$ cat src/rtl/pmod_pkg.sv
// Shared definitions for the PMOD press counter: debounce FSM state
// encoding and the default timing constants for a 12 MHz board clock.
package pmod_pkg;

  localparam int unsigned CLK_HZ          = 32'd12000000;
  localparam int unsigned DEBOUNCE_CYCLES = 32'd120000;    // 10 ms at CLK_HZ
  localparam int unsigned TIMEOUT_CYCLES  = 32'd60000000;  // 5 s at CLK_HZ

  typedef enum logic [1:0] {
    RELEASED     = 2'd0,
    PRESS_WAIT   = 2'd1,
    PRESSED      = 2'd2,
    RELEASE_WAIT = 2'd3
  } state_t;

  // True when a 32-bit window counter sits on the last cycle of a window
  // that is 'window' cycles long.
  function automatic logic window_done(input logic [31:0] count,
                                       input int unsigned window);
    return count == (window - 32'd1);
  endfunction

endpackage

$ cat src/rtl/pmod_debounce.sv
// Button conditioning: two-flop synchronizer followed by a four-state
// debounce FSM that emits one press pulse per stable press.
// Optional macro PMOD_PRESS_TIMEOUT_EN adds a 'released' status output
// that the top uses to run its idle timer.
module pmod_debounce #(
  parameter int unsigned DEBOUNCE_CYCLES = pmod_pkg::DEBOUNCE_CYCLES
) (
  input  logic clk,
  input  logic rst_n,
  input  logic btn_n,
`ifdef PMOD_PRESS_TIMEOUT_EN
  output logic released,
`endif
  output logic press
);

  import pmod_pkg::*;

  logic        s1;
  logic        s2;
  state_t      state;
  logic [31:0] cnt;
  logic        cnt_done;

  assign cnt_done = window_done(cnt, DEBOUNCE_CYCLES);

  // Bring the asynchronous button into the clock domain; idle level is high.
  always_ff @(posedge clk) begin
    if (!rst_n) begin
      s1 <= 1'b1;
      s2 <= 1'b1;
    end else begin
      s1 <= btn_n;
      s2 <= s1;
    end
  end

  // Debounce FSM: a level must hold for DEBOUNCE_CYCLES cycles to be accepted.
  always_ff @(posedge clk) begin
    if (!rst_n) begin
      state <= RELEASED;
      cnt   <= 32'd0;
    end else begin
      case (state)
        RELEASED: begin
          if (!s2) begin
            state <= PRESS_WAIT;
            cnt   <= 32'd0;
          end
        end
        PRESS_WAIT: begin
          if (s2) begin
            state <= RELEASED;
          end else if (cnt_done) begin
            state <= PRESSED;
          end else begin
            cnt <= cnt + 32'd1;
          end
        end
        PRESSED: begin
          if (s2) begin
            state <= RELEASE_WAIT;
            cnt   <= 32'd0;
          end
        end
        RELEASE_WAIT: begin
          if (!s2) begin
            state <= PRESSED;
          end else if (cnt_done) begin
            state <= RELEASED;
          end else begin
            cnt <= cnt + 32'd1;
          end
        end
        default: begin
          state <= RELEASED;
          cnt   <= 32'd0;
        end
      endcase
    end
  end

  // The pulse is decoded from registered state so the counter can advance on
  // the very edge that moves the FSM into PRESSED, which keeps the press
  // latency at DEBOUNCE_CYCLES+2 edges from the pin.
  assign press = (state == PRESS_WAIT) && !s2 && cnt_done;

`ifdef PMOD_PRESS_TIMEOUT_EN
  assign released = (state == RELEASED);
`endif

endmodule

$ cat src/rtl/pmod_press_counter.sv
// PMOD press counter: counts debounced presses of an active-low button on
// pmod[1] and shows the count on led. pmod[0] is a synchronous active-low
// reset. Defining PMOD_PRESS_TIMEOUT_EN adds an idle timer that clears the
// count after TIMEOUT_CYCLES cycles with the button released.
module pmod_press_counter #(
  parameter int unsigned DEBOUNCE_CYCLES = pmod_pkg::DEBOUNCE_CYCLES,
  parameter int unsigned TIMEOUT_CYCLES  = pmod_pkg::TIMEOUT_CYCLES
) (
  input  logic       clk,
  input  logic [1:0] pmod,
  output logic [3:0] led
);

  import pmod_pkg::*;

  logic rst_n;
  logic btn_n;
  logic press;
  logic timeout;

  assign rst_n = pmod[0];
  assign btn_n = pmod[1];

  // Reject parameter values that would make the windows meaningless.
  if (DEBOUNCE_CYCLES < 2) begin : g_bad_debounce
    $error("pmod_press_counter: DEBOUNCE_CYCLES must be at least 2");
  end
  if (TIMEOUT_CYCLES < 2) begin : g_bad_timeout
    $error("pmod_press_counter: TIMEOUT_CYCLES must be at least 2");
  end

`ifdef PMOD_PRESS_TIMEOUT_EN
  logic        released;
  logic [31:0] idle_cnt;

  pmod_debounce #(
    .DEBOUNCE_CYCLES(DEBOUNCE_CYCLES)
  ) u_debounce (
    .clk     (clk),
    .rst_n   (rst_n),
    .btn_n   (btn_n),
    .released(released),
    .press   (press)
  );

  assign timeout = released && window_done(idle_cnt, TIMEOUT_CYCLES);

  // Idle timer: runs only while the button rests released, restarts on expiry.
  always_ff @(posedge clk) begin
    if (!rst_n) begin
      idle_cnt <= 32'd0;
    end else if (!released || timeout) begin
      idle_cnt <= 32'd0;
    end else begin
      idle_cnt <= idle_cnt + 32'd1;
    end
  end
`else
  pmod_debounce #(
    .DEBOUNCE_CYCLES(DEBOUNCE_CYCLES)
  ) u_debounce (
    .clk  (clk),
    .rst_n(rst_n),
    .btn_n(btn_n),
    .press(press)
  );

  assign timeout = 1'b0;
`endif

  // Press count: reset beats everything, a press beats a timeout clear.
  always_ff @(posedge clk) begin
    if (!rst_n) begin
      led <= 4'd0;
    end else if (press) begin
      led <= led + 4'd1;
    end else if (timeout) begin
      led <= 4'd0;
    end
  end

endmodule

$ cat config.mk
export PLATFORM = ihp-sg13g2
export DESIGN_NAME = pmod_press_counter
export DESIGN_NICKNAME = d
export VERILOG_FILES = /design/src/rtl/pmod_pkg.sv /design/src/rtl/pmod_debounce.sv /design/src/rtl/pmod_press_counter.sv
export SDC_FILE = /design/constraint.sdc
export NUM_CORES = 1
export LEC_CHECK = 0
export ABC_AREA = 1
export BUFFER_PORTS_ARGS = -buffer_cell sg13g2_buf_1
export CAP_MARGIN = 20
export CORE_AREA = 20 20 116 119
export DETAILED_ROUTE_END_ITERATION = 8
export DIE_AREA = 0 0 136 139
export PLACE_DENSITY = 0.6
export SETUP_SLACK_MARGIN = 0.1
export SYNTH_ARGS = -nofsm -noshare
export SYNTH_HDL_FRONTEND = slang
export SYNTH_SLANG_ARGS = --single-unit
$ cat constraint.sdc
create_clock -name clk -period 3.95 [get_ports clk]
set_input_delay 0.79 -clock clk [delete_from_list [all_inputs] [get_ports clk]]
set_output_delay 0.79 -clock clk [all_outputs]
set_load 0.005 [all_outputs]
==> impl_metrics.ini, run 1 <==
[clock_network]
ctsHoldBuffers = 0
worst_skew_pair.late_latency_ns = 0.23
clkTransAtPathRegs_ns = 0.04
cts.sinks = 40
postCtsResizedCells = 0
cts_buffer_depth = 2
cts-htree-levels = 3
cts_tree = done
clockRootBuffer = sg13g2_buf_4
cts_setup_buffers = 0
tritoncts.num_buffers = 9

[grt]
antenna_found_initial = 0
grt_start_max_net_pins = 9
grt_pass1_wl_um = 8540
number_of_global_route_vias_before_repair = 1580
grt_remaining_overflow = 0
grt_use_total = 0.0408

[pwr]
register_share_of_total_power = 0.746
power.clock.fraction = 0.234
ir_drop_mv = 1.05
proportion_of_total_power_due_to_net_switching = 0.137
power.internal_w = 0.000633
power.static_leakage_nw = 315
powerDensity_nw_per_um2 = 181
portion_of_total_power_attributed_to_combinational_logic = 0.020
power.net_switching_w = 0.000100

[worst_setup_path]
worst-endpoint-arrival_ns = 2.07
path_max_fanout = 6
critical_path.startpoint_type = register
critical_path.endpoint_type = register
classification_of_the_worst_setup_path = register to register
crit_required_ns = 4.06

[synthesis]
seq_area_frac_synth = 0.546
synth_cells = 248
yosysWarningCount = 1
cell_area_synth_um2 = 3590
postSynthAreaPerCell_um2 = 14.5
distinct_cell_type_count_after_synthesis = 22
yosys_register_bits = 40
primary_flip_flop_cell_chosen_by_synthesis_mapping = sg13g2_dfrbpq_1

[timing]
report.final.hold_viol_count = 0
report.final.setup_viol = 0
finalMaxSlewViolations = 0
setup_slack_ns = 2.00
fanout_violations = 0
max_freq_mhz = 513
worst-slew-pin-transition_ns = 0.291
grt_setup_unrepaired = false
worst_clock_skew_ns = 0.00290
max_slew_margin = 0.884
final_min_period_over_clock_period = 0.494
fin_setup_tns_ns = 0
fin_crit_ns = 1.95

[layout]
layout_nets = 307
drive_gt1_frac = 0.0695
layoutNonFillerInstCount = 302
fill_cells = 580
diodes = 0
flow.area_growth_from_synthesis_pct = 12.7

[detailed_routing]
finalWirelength_um = 4870
detailedRoute.firstPassIterationCount = 4
number_of_routed_nets_with_antenna_violations = 0
routed-wl-metal3_um = 2110
metal4_wirelength_um = 49
routed_wire_length_per_instance_um = 16.1
dr.max_layer_used = Metal4
dr.first_iter.drc_count = 54
vias_cell = 5.00
drcViolationCount = 0
detailed_routing_wirelength_on_metal2_um = 2710
routed-via-count = 1510

[floorplanning]
initial_utilization = 0.397
floorplan.die.height_um = 139
dieWidth_um = 136
core_um2 = 9030
nWellTaps = 0
die_area_um2 = 18900
core.rowCount = 25
floorplan.io_pins = 7

[status]
outcome = complete, no violations

[place]
port_buffers = 6
gp_congestion = 0.479
hpwl_um = 3650
post_placement_worst_setup_slack_ns = 2.00
numPlacedInstances = 293

[hold_path]
worst_hold_path_type = register to register

[flow_run]
max-cap-violations = 0
-- synth_stat cells (2+ instances only) --
library cell	instances	area, um2
sg13g2_dfrbpq_1	40	1960
sg13g2_nand3_1	8	72.6
sg13g2_nor2_1	50	363
sg13g2_inv_1	39	212
sg13g2_nor2_2	5	54.4
sg13g2_nor2b_2	2	25.4
sg13g2_and2_1	3	27.2
sg13g2_nand2b_1	3	27.2
sg13g2_nor2b_1	6	54.4
sg13g2_buf_1	3	21.8
sg13g2_inv_2	2	14.5
sg13g2_nand2_1	37	269
sg13g2_o21ai_1	5	45.4
sg13g2_nor3_2	2	32.7
sg13g2_nor3_1	29	263
sg13g2_nand4_1	3	32.7
sg13g2_a21oi_1	6	54.4
-- path summary, 6_finish.rpt --
| check | from | to | slack, ns | depth (start not counted) |
|---|---|---|---|---|
| max | u_debounce.cnt[1] | u_debounce.cnt[30] | 2.00 | 14 |
| min | u_debounce.s1 | u_debounce.s2 | 0.27 | 1 |
| max reg2reg | u_debounce.cnt[1] | u_debounce.cnt[30] | 2.00 | 14 |
| min reg2reg | u_debounce.s1 | u_debounce.s2 | 0.27 | 1 |
-- cells by family (layout without fill, tap and decap cells) --
family / count (synthesis) / after routing / share of synthesized area
other: 1 / 40 / 0.00202
buffers and inverters: 44 / 59 / 0.0693
flip-flops: 40 / 40 / 0.546
AO/OA/AOI/OAI: 13 / 13 / 0.0349
AND/OR/NAND/NOR: 149 / 149 / 0.343
XOR/XNOR: 1 / 1 / 0.00405
-- state kept, by name (all words and copies together), names as in the netlist --
name / flops
led: 4
u_debounce.s1: 1
u_debounce.cnt: 32
u_debounce.state: 2
u_debounce.s2: 1
-- final cells by class --
| cell class | count | area (um2) | share of cell area |
|---|---|---|---|
| Sequential cell | 40 | 1960 | 0.485 |
| Multi-Input combinational cell | 163 | 1370 | 0.339 |
| Tie cell | 40 | 290 | 0.0718 |
| Inverter | 41 | 227 | 0.0561 |
| Clock buffer | 9 | 131 | 0.0323 |
| Timing Repair Buffer | 9 | 65.3 | 0.0162 |
-- power by group through the flow --
stage	Clock [W]	Combinational (W)	Sequential, W
2_1_floorplan	0	0.0000103	0.000554
3_3_place_gp	0	0.0000143	0.000554
3_5_place_dp	0	0.0000143	0.000554
4_1_cts	0.000181	0.0000143	0.000547
5_1_grt	0.000197	0.0000173	0.000546
6_report	0.000171	0.0000145	0.000547
-- layer usage --
metal | GRT usage | up-vias
Metal2 | 0.102 | 628
Metal5 | 0 | -
Metal3 | 0.0649 | 10
Metal1 | - | 872
Metal4 | 0 | 0
-- cell usage in the layout (no fill, tap or decap), types with 8 or more instances in the layout --
| cell type | netlist | final |
|---|---|---|
| sg13g2_tiehi | 1 | 40 |
| sg13g2_buf_4 | 0 | 9 |
| sg13g2_nor3_1 | 29 | 29 |
| sg13g2_nand3_1 | 8 | 8 |
| sg13g2_inv_1 | 39 | 39 |
| sg13g2_nor2_1 | 50 | 50 |
| sg13g2_dfrbpq_1 | 40 | 40 |
| sg13g2_buf_1 | 3 | 9 |
| sg13g2_nand2_1 | 37 | 37 |
-- critical path, stage by stage (launching register included) --
cell             delay (ns)
sg13g2_dfrbpq_1        0.20
sg13g2_nand3_1         0.12
sg13g2_nor2_2          0.12
sg13g2_nand3_1         0.13
sg13g2_nor2b_2         0.09
sg13g2_nand4_1         0.17
sg13g2_nor3_2          0.11
sg13g2_nand4_1         0.23
sg13g2_nor3_2          0.21
sg13g2_nand2_2         0.16
sg13g2_nor2_2          0.11
sg13g2_inv_2           0.05
sg13g2_nor2b_2         0.06
sg13g2_nor2_1          0.05
sg13g2_nor2_2          0.04
-- through the flow --
stage                     instance area (um2)  total power (W)  utilization  hold WS [ns]
after global placement                   3910         0.000568        0.434         0.258
after CTS                                4040         0.000742        0.448         0.271
after floorplan                          3870         0.000564            -         0.252
after global routing                     4040         0.000761        0.448         0.282
final                                    4040         0.000733        0.448         0.271
after detailed placement                 3910         0.000568        0.434         0.259
Note: power is estimated with default switching activity, not from simulation.
==> run 2, diff against run 1 <==
--- a/config.mk
+++ b/config.mk
@@ -5,13 +5,13 @@
 export SDC_FILE = /design/constraint.sdc
 export NUM_CORES = 1
 export LEC_CHECK = 0
-export ABC_AREA = 1
+export ABC_AREA = 0
 export BUFFER_PORTS_ARGS = -buffer_cell sg13g2_buf_1
 export CAP_MARGIN = 20
-export CORE_AREA = 20 20 116 119
+export CORE_AREA = 20 20 123 126
 export DETAILED_ROUTE_END_ITERATION = 8
-export DIE_AREA = 0 0 136 139
-export PLACE_DENSITY = 0.6
+export DIE_AREA = 0 0 143 146
+export PLACE_DENSITY = 0.62
 export SETUP_SLACK_MARGIN = 0.1
 export SYNTH_ARGS = -nofsm -noshare
 export SYNTH_HDL_FRONTEND = slang
==> constraint.sdc (replaced) <==
create_clock -name clk -period 1.7 [get_ports clk]
set_input_delay 0.34 -clock clk [delete_from_list [all_inputs] [get_ports clk]]
set_output_delay 0.34 -clock clk [all_outputs]
set_load 0.005 [all_outputs]
==> impl_metrics.ini, run 2 <==
[status]
outcome = complete, no violations

[synthesis]
cell_area_synth_um2 = 4110
seq_area_frac_synth = 0.476
netlist_top_cells_area = sg13g2_dfrbpq_1 48%, sg13g2_nand4_1 4.5%, sg13g2_nor2_1 4.4%, sg13g2_nand3_1 4.2%, sg13g2_o21ai_1 3.5%
yosys_register_bits = 40
postSynthAreaPerCell_um2 = 16.1
netlist.top_cell.by_area = sg13g2_dfrbpq_1
synth_cells = 255
primary_flip_flop_cell_chosen_by_synthesis_mapping = sg13g2_dfrbpq_1
synth_commonest_cells = 40 x sg13g2_dfrbpq_1, 25 x sg13g2_nor2_1, 19 x sg13g2_nand3_1, 18 x sg13g2_nand2_1, 17 x sg13g2_nand4_1
yosysWarningCount = 1
synthDominantCellAreaShare = 0.476
distinct_cell_type_count_after_synthesis = 30
synthMostInstantiatedCell = sg13g2_dfrbpq_1

[grt]
number_of_global_route_vias_before_repair = 1826
grt_remaining_overflow = 0
grt_use_total = 0.0462
grt_pass1_wl_um = 10800
antenna_found_initial = 0
grt_start_max_net_pins = 9

[detailed_routing]
drcViolationCount = 0
detailedRoute.firstPassIterationCount = 4
dr.first_iter.drc_count = 90
routed-via-count = 1828
finalWirelength_um = 6660
vias_cell = 5.75
number_of_routed_nets_with_antenna_violations = 0
routed_wire_length_per_instance_um = 20.9

[floorplanning]
core_um2 = 10500
die_area_um2 = 20900
floorplan.io_pins = 7
core.rowCount = 27
dieWidth_um = 143
floorplan.die.height_um = 146
initial_utilization = 0.392
nWellTaps = 0

[place]
gp_congestion = 0.453
hpwl_um = 5040
post_placement_worst_setup_slack_ns = 0.207
port_buffers = 6

[clock_network]
worst_skew_pair.late_latency_ns = 0.23
cts-htree-levels = 3
clkTransAtPathRegs_ns = 0.04
clockRootBuffer = sg13g2_buf_4
cts_tree = done
tritoncts.num_buffers = 9
cts.sinks = 40
cts_buffer_depth = 2

[worst_setup_path]
crit_required_ns = 1.81
classification_of_the_worst_setup_path = register to register
cp_slowest_cell = sg13g2_nor4_2
path_max_fanout = 6
critical_path.endpoint_type = register
worst-endpoint-arrival_ns = 1.62
critical_path.startpoint_type = register
path_common_cell = sg13g2_nand4_1
crit_path_max_incr_delay_ns = 0.29
path_cells = nand4_1 > nor4_2 > buf_1 > nand4_1 > or3_1 > a21oi_1

[pwr]
portion_of_total_power_attributed_to_combinational_logic = 0.025
power.internal_w = 0.00147
power.clock.fraction = 0.234
ir_drop_mv = 3.87
register_share_of_total_power = 0.741
powerDensity_nw_per_um2 = 367
power.net_switching_w = 0.000241
power.static_leakage_nw = 377
design_power_total_w = 0.00171
proportion_of_total_power_due_to_net_switching = 0.141

[timing]
fin_crit_ns = 1.51
max_slew_margin = 0.833
timing.hold.ws_ns = 0.267
worst-slew-pin-transition_ns = 0.418
setup_slack_ns = 0.187
worst_clock_skew_ns = 0.00592
report.final.hold_viol_count = 0
fin_setup_tns_ns = 0
finalMaxSlewViolations = 0
fanout_violations = 0
report.final.setup_viol = 0
max_freq_mhz = 661
final_min_period_over_clock_period = 0.890
grt_setup_unrepaired = false

[layout]
flow.area_growth_from_synthesis_pct = 13.5
largest_register_by_flop_count = u_debounce.cnt
final_cell_mix = 40 x sg13g2_dfrbpq_1, 40 x sg13g2_tiehi, 26 x sg13g2_buf_1
fill_cells = 639
layout_nets = 323
drive_gt1_frac = 0.0566
postLayoutCoreUtil = 0.445
diodes = 0
top_registers = u_debounce.cnt: 32 flops, led: 4 flops, u_debounce.state: 2 flops
largest_reg_flops = 32

[flow_run]
max-cap-violations = 0

[hold_path]
worst_hold_path_type = input port to register
## run 2: cell count changes in the layout (fill, tap and decap cells not counted), sizes merged, moves of 12 or more
cell,delta
nor2,-30
nor3,-25
and2,+12
nand2,-20
buf,+20
inv,-36
nand4,+14
## run 2: area by class of cell
type	instances	area (um2)	area share
Inverter	5	27.2	0.00583
Tie cell	40	290	0.0622
Clock buffer	9	131	0.0280
Sequential cell	40	1960	0.420
Timing Repair Buffer	29	230	0.0493
Multi-Input combinational cell	195	2030	0.435
## run 2: stage by stage
stage	instance area, um2	cells
floorplan	4400	294
global route	4670	318
detailed placement	4520	309
CTS	4650	318
global placement	4520	309
finish	4670	318
## run 2: repair_timing
action	CTS	global route
gates resized for setup	0	2
setup buffers	0	0
hold buffers	0	0
endpoints found under the setup margin	0	6
## run 2: critical path, delay by kind of cell (launching register included)
family | cells | cell delay (ns)
simple gates | 4 | 0.91
compound gates | 1 | 0.07
buf+inv | 1 | 0.19
flops | 1 | 0.24
## run 2: power groups by stage
stage	registers [W]	clock network, W	logic (W)
floorplan	0.00129	0	0.0000297
global placement	0.00129	0	0.0000417
detailed placement	0.00129	0	0.0000420
CTS	0.00127	0.000421	0.0000420
global route	0.00127	0.000463	0.0000493
finish	0.00127	0.000400	0.0000427
## run 2: routing by layer
metal   up-vias  GRT usage  routed length, um
Metal5        -          0                  0
Metal4        0          0                 69
Metal3       15     0.0769               2930
Metal2      786      0.111               3660
Metal1     1027          -                  -
## run 2: kinds of logic (layout without fill, tap and decap cells)
| logic type | count (synthesis) | in the layout | share of synthesized area |
|---|---|---|---|
| xor+xnor | 12 | 12 | 0.0423 |
| compound gates | 31 | 31 | 0.0701 |
| buf+inv | 19 | 43 | 0.0322 |
| simple gates | 145 | 145 | 0.346 |
| other cells | 1 | 40 | 0.00176 |
| mux | 7 | 7 | 0.0309 |
| flops | 40 | 40 | 0.476 |
## run 2: worst paths after layout
| path | depth (start not counted) | from | end | slack [ns] |
|---|---|---|---|---|
| setup / recovery | 6 | u_debounce.cnt[1] | u_debounce.cnt[24] | 0.19 |
| hold / removal | 2 | pmod[1] | u_debounce.s1 | 0.27 |
| setup reg to reg | 6 | u_debounce.cnt[1] | u_debounce.cnt[24] | 0.19 |
| hold reg to reg | 1 | u_debounce.s1 | u_debounce.s2 | 0.27 |
==> run 3, diff against run 2 <==
--- a/config.mk
+++ b/config.mk
@@ -8,10 +8,11 @@
 export ABC_AREA = 0
 export BUFFER_PORTS_ARGS = -buffer_cell sg13g2_buf_1
 export CAP_MARGIN = 20
-export CORE_AREA = 20 20 123 126
+export CORE_AREA = 20 20 130 133
+export CTS_CLUSTER_DIAMETER = 80
 export DETAILED_ROUTE_END_ITERATION = 8
-export DIE_AREA = 0 0 143 146
-export PLACE_DENSITY = 0.62
+export DIE_AREA = 0 0 150 153
+export PLACE_DENSITY = 0.56
 export SETUP_SLACK_MARGIN = 0.1
 export SYNTH_ARGS = -nofsm -noshare
 export SYNTH_HDL_FRONTEND = slang
==> impl_metrics.ini, run 3 (synthesis results as in run 2) <==
[status]
outcome = complete, no violations

[clock_network]
cts_tree = done
clockRootBuffer = sg13g2_buf_4
postCtsResizedCells = 0
clkTransAtPathRegs_ns = 0.04
cts.sinks = 40
tritoncts.num_buffers = 9
cts-htree-levels = 3
worst_skew_pair.late_latency_ns = 0.23
cts_buffer_depth = 2

[grt]
grt_start_max_net_pins = 9
grt_pass1_wl_um = 10900
grt_remaining_overflow = 0
number_of_global_route_vias_before_repair = 1887
grt_use_total = 0.0415
antenna_found_initial = 0

[worst_setup_path]
classification_of_the_worst_setup_path = register to register
reg2reg_slack_ns = 0.20
cp_slowest_cell = sg13g2_nor4_2
crit_path_max_incr_delay_ns = 0.26
timing.rr.end = u_debounce.cnt[24]
path_cells = nand4_1 > nor4_2 > buf_1 > nand4_1 > or3_1 > a21oi_1
worst-endpoint-arrival_ns = 1.60
worst-path-buf-inv = 1
cpLargestDelayFamily = simple AND/OR/NAND/NOR gates
path_max_fanout = 7
crit_required_ns = 1.80
path_common_cell = sg13g2_nand4_1
critical_path.startpoint_type = register
cp.depth = 6
r2r_cells = 6
critical_path.endpoint_type = register
reg2reg_from = u_debounce.cnt[6]

[place]
gp_congestion = 0.453
post_placement_worst_setup_slack_ns = 0.161
placed_cell_area_um2 = 4510
port_buffers = 6
hpwl_um = 4980

[detailed_routing]
routed-via-count = 1896
detailed_routing_wirelength_on_metal2_um = 3630
routed-wl-metal3_um = 2910
detailedRoute.firstPassIterationCount = 4
metal4_wirelength_um = 111
finalWirelength_um = 6660
vias_cell = 5.85
number_of_routed_nets_with_antenna_violations = 0
routed_wire_length_per_instance_um = 20.5
dr.first_iter.drc_count = 52
drcViolationCount = 0

[timing]
grt_setup_unrepaired = true
report.final.setup_viol = 0
final_min_period_over_clock_period = 0.880
setup_slack_ns = 0.204
worst_clock_skew_ns = 0.00436
max_slew_margin = 0.862
fanout_violations = 0
fin_setup_tns_ns = 0
worst-slew-pin-transition_ns = 0.347
max_freq_mhz = 669
fin_crit_ns = 1.50
report.final.hold_viol_count = 0
finalMaxSlewViolations = 0

[layout]
largest_register_by_flop_count = u_debounce.cnt
final_cell_mix = 40 x sg13g2_dfrbpq_1, 40 x sg13g2_tiehi, 33 x sg13g2_buf_1
flow.area_growth_from_synthesis_pct = 13.8
largest_reg_flops = 32
top_registers = u_debounce.cnt: 32 flops, led: 4 flops, u_debounce.state: 2 flops
final_area_um2 = 4680
postLayoutCoreUtil = 0.390
layout_nets = 329
diodes = 0
drive_gt1_frac = 0.0463

[floorplanning]
floorplan.die.height_um = 153
core.rowCount = 29
core_um2 = 12000
nWellTaps = 0
die_area_um2 = 23000
initial_utilization = 0.343
dieWidth_um = 150
floorplan.io_pins = 7

[pwr]
powerDensity_nw_per_um2 = 367
ir_drop_mv = 5.07
power.static_leakage_nw = 466

[hold_path]
hold_path_end = u_debounce.s1
worst_hold_path_type = input port to register
worstHoldPathCells = 2
min_delay_src = pmod[1]

[flow_run]
max-cap-violations = 0
## run 3: stage by stage
stage	total power (W)	instances	hold WS (ns)
floorplan	0.00132	294	0.253
global placement	0.00133	310	0.255
detailed placement	0.00133	310	0.259
CTS	0.00174	319	0.257
global route	0.00177	324	0.253
finish	0.00172	324	0.267
## run 3: where the power goes
part	internal (W)	total, W	switching [W]
combinational	0.00000971	0.0000434	0.0000337
clock	0.000194	0.000406	0.000211
sequential	0.00127	0.00127	0.00000122
## run 3: metal layers
metal   share of wire  vias up  global-route usage
Metal1              -     1038                   -
Metal2           0.55      826              0.0990
Metal5              0        -                   0
Metal3           0.44       32              0.0696
Metal4          0.017        0                   0
## run 3: how the worst max path moves through the flow
stage                           start            endpoint  slack (ns)
floorplan           u_debounce.cnt[1]  u_debounce.cnt[30]        0.27
global placement    u_debounce.cnt[1]  u_debounce.cnt[27]        0.19
detailed placement  u_debounce.cnt[1]  u_debounce.cnt[24]        0.16
CTS                 u_debounce.cnt[1]  u_debounce.cnt[24]        0.14
global route        u_debounce.cnt[6]  u_debounce.cnt[24]        0.08
finish              u_debounce.cnt[6]  u_debounce.cnt[24]        0.20
## run 3: area by class of cell
cell class / count / area, um2
multi-input combinational: 195 / 2010
inverter: 5 / 27.2
timing repair buffer: 35 / 258
fill: 784 / 7320
sequential: 40 / 1960
tie: 40 / 290
clock buffer: 9 / 131
## run 3: worst register-to-register path: stages, from the launching register on
cell,delay [ns]
sg13g2_dfrbpq_1,0.25
sg13g2_nand4_1,0.24
sg13g2_nor4_2,0.26
sg13g2_buf_1,0.20
sg13g2_nand4_1,0.18
sg13g2_or3_1,0.17
sg13g2_a21oi_1,0.07
## run 3: timing repair
action / CTS / global route
hold buffers: 0 / 0
setup buffers: 0 / 5
endpoints found under the setup margin: 0 / 19
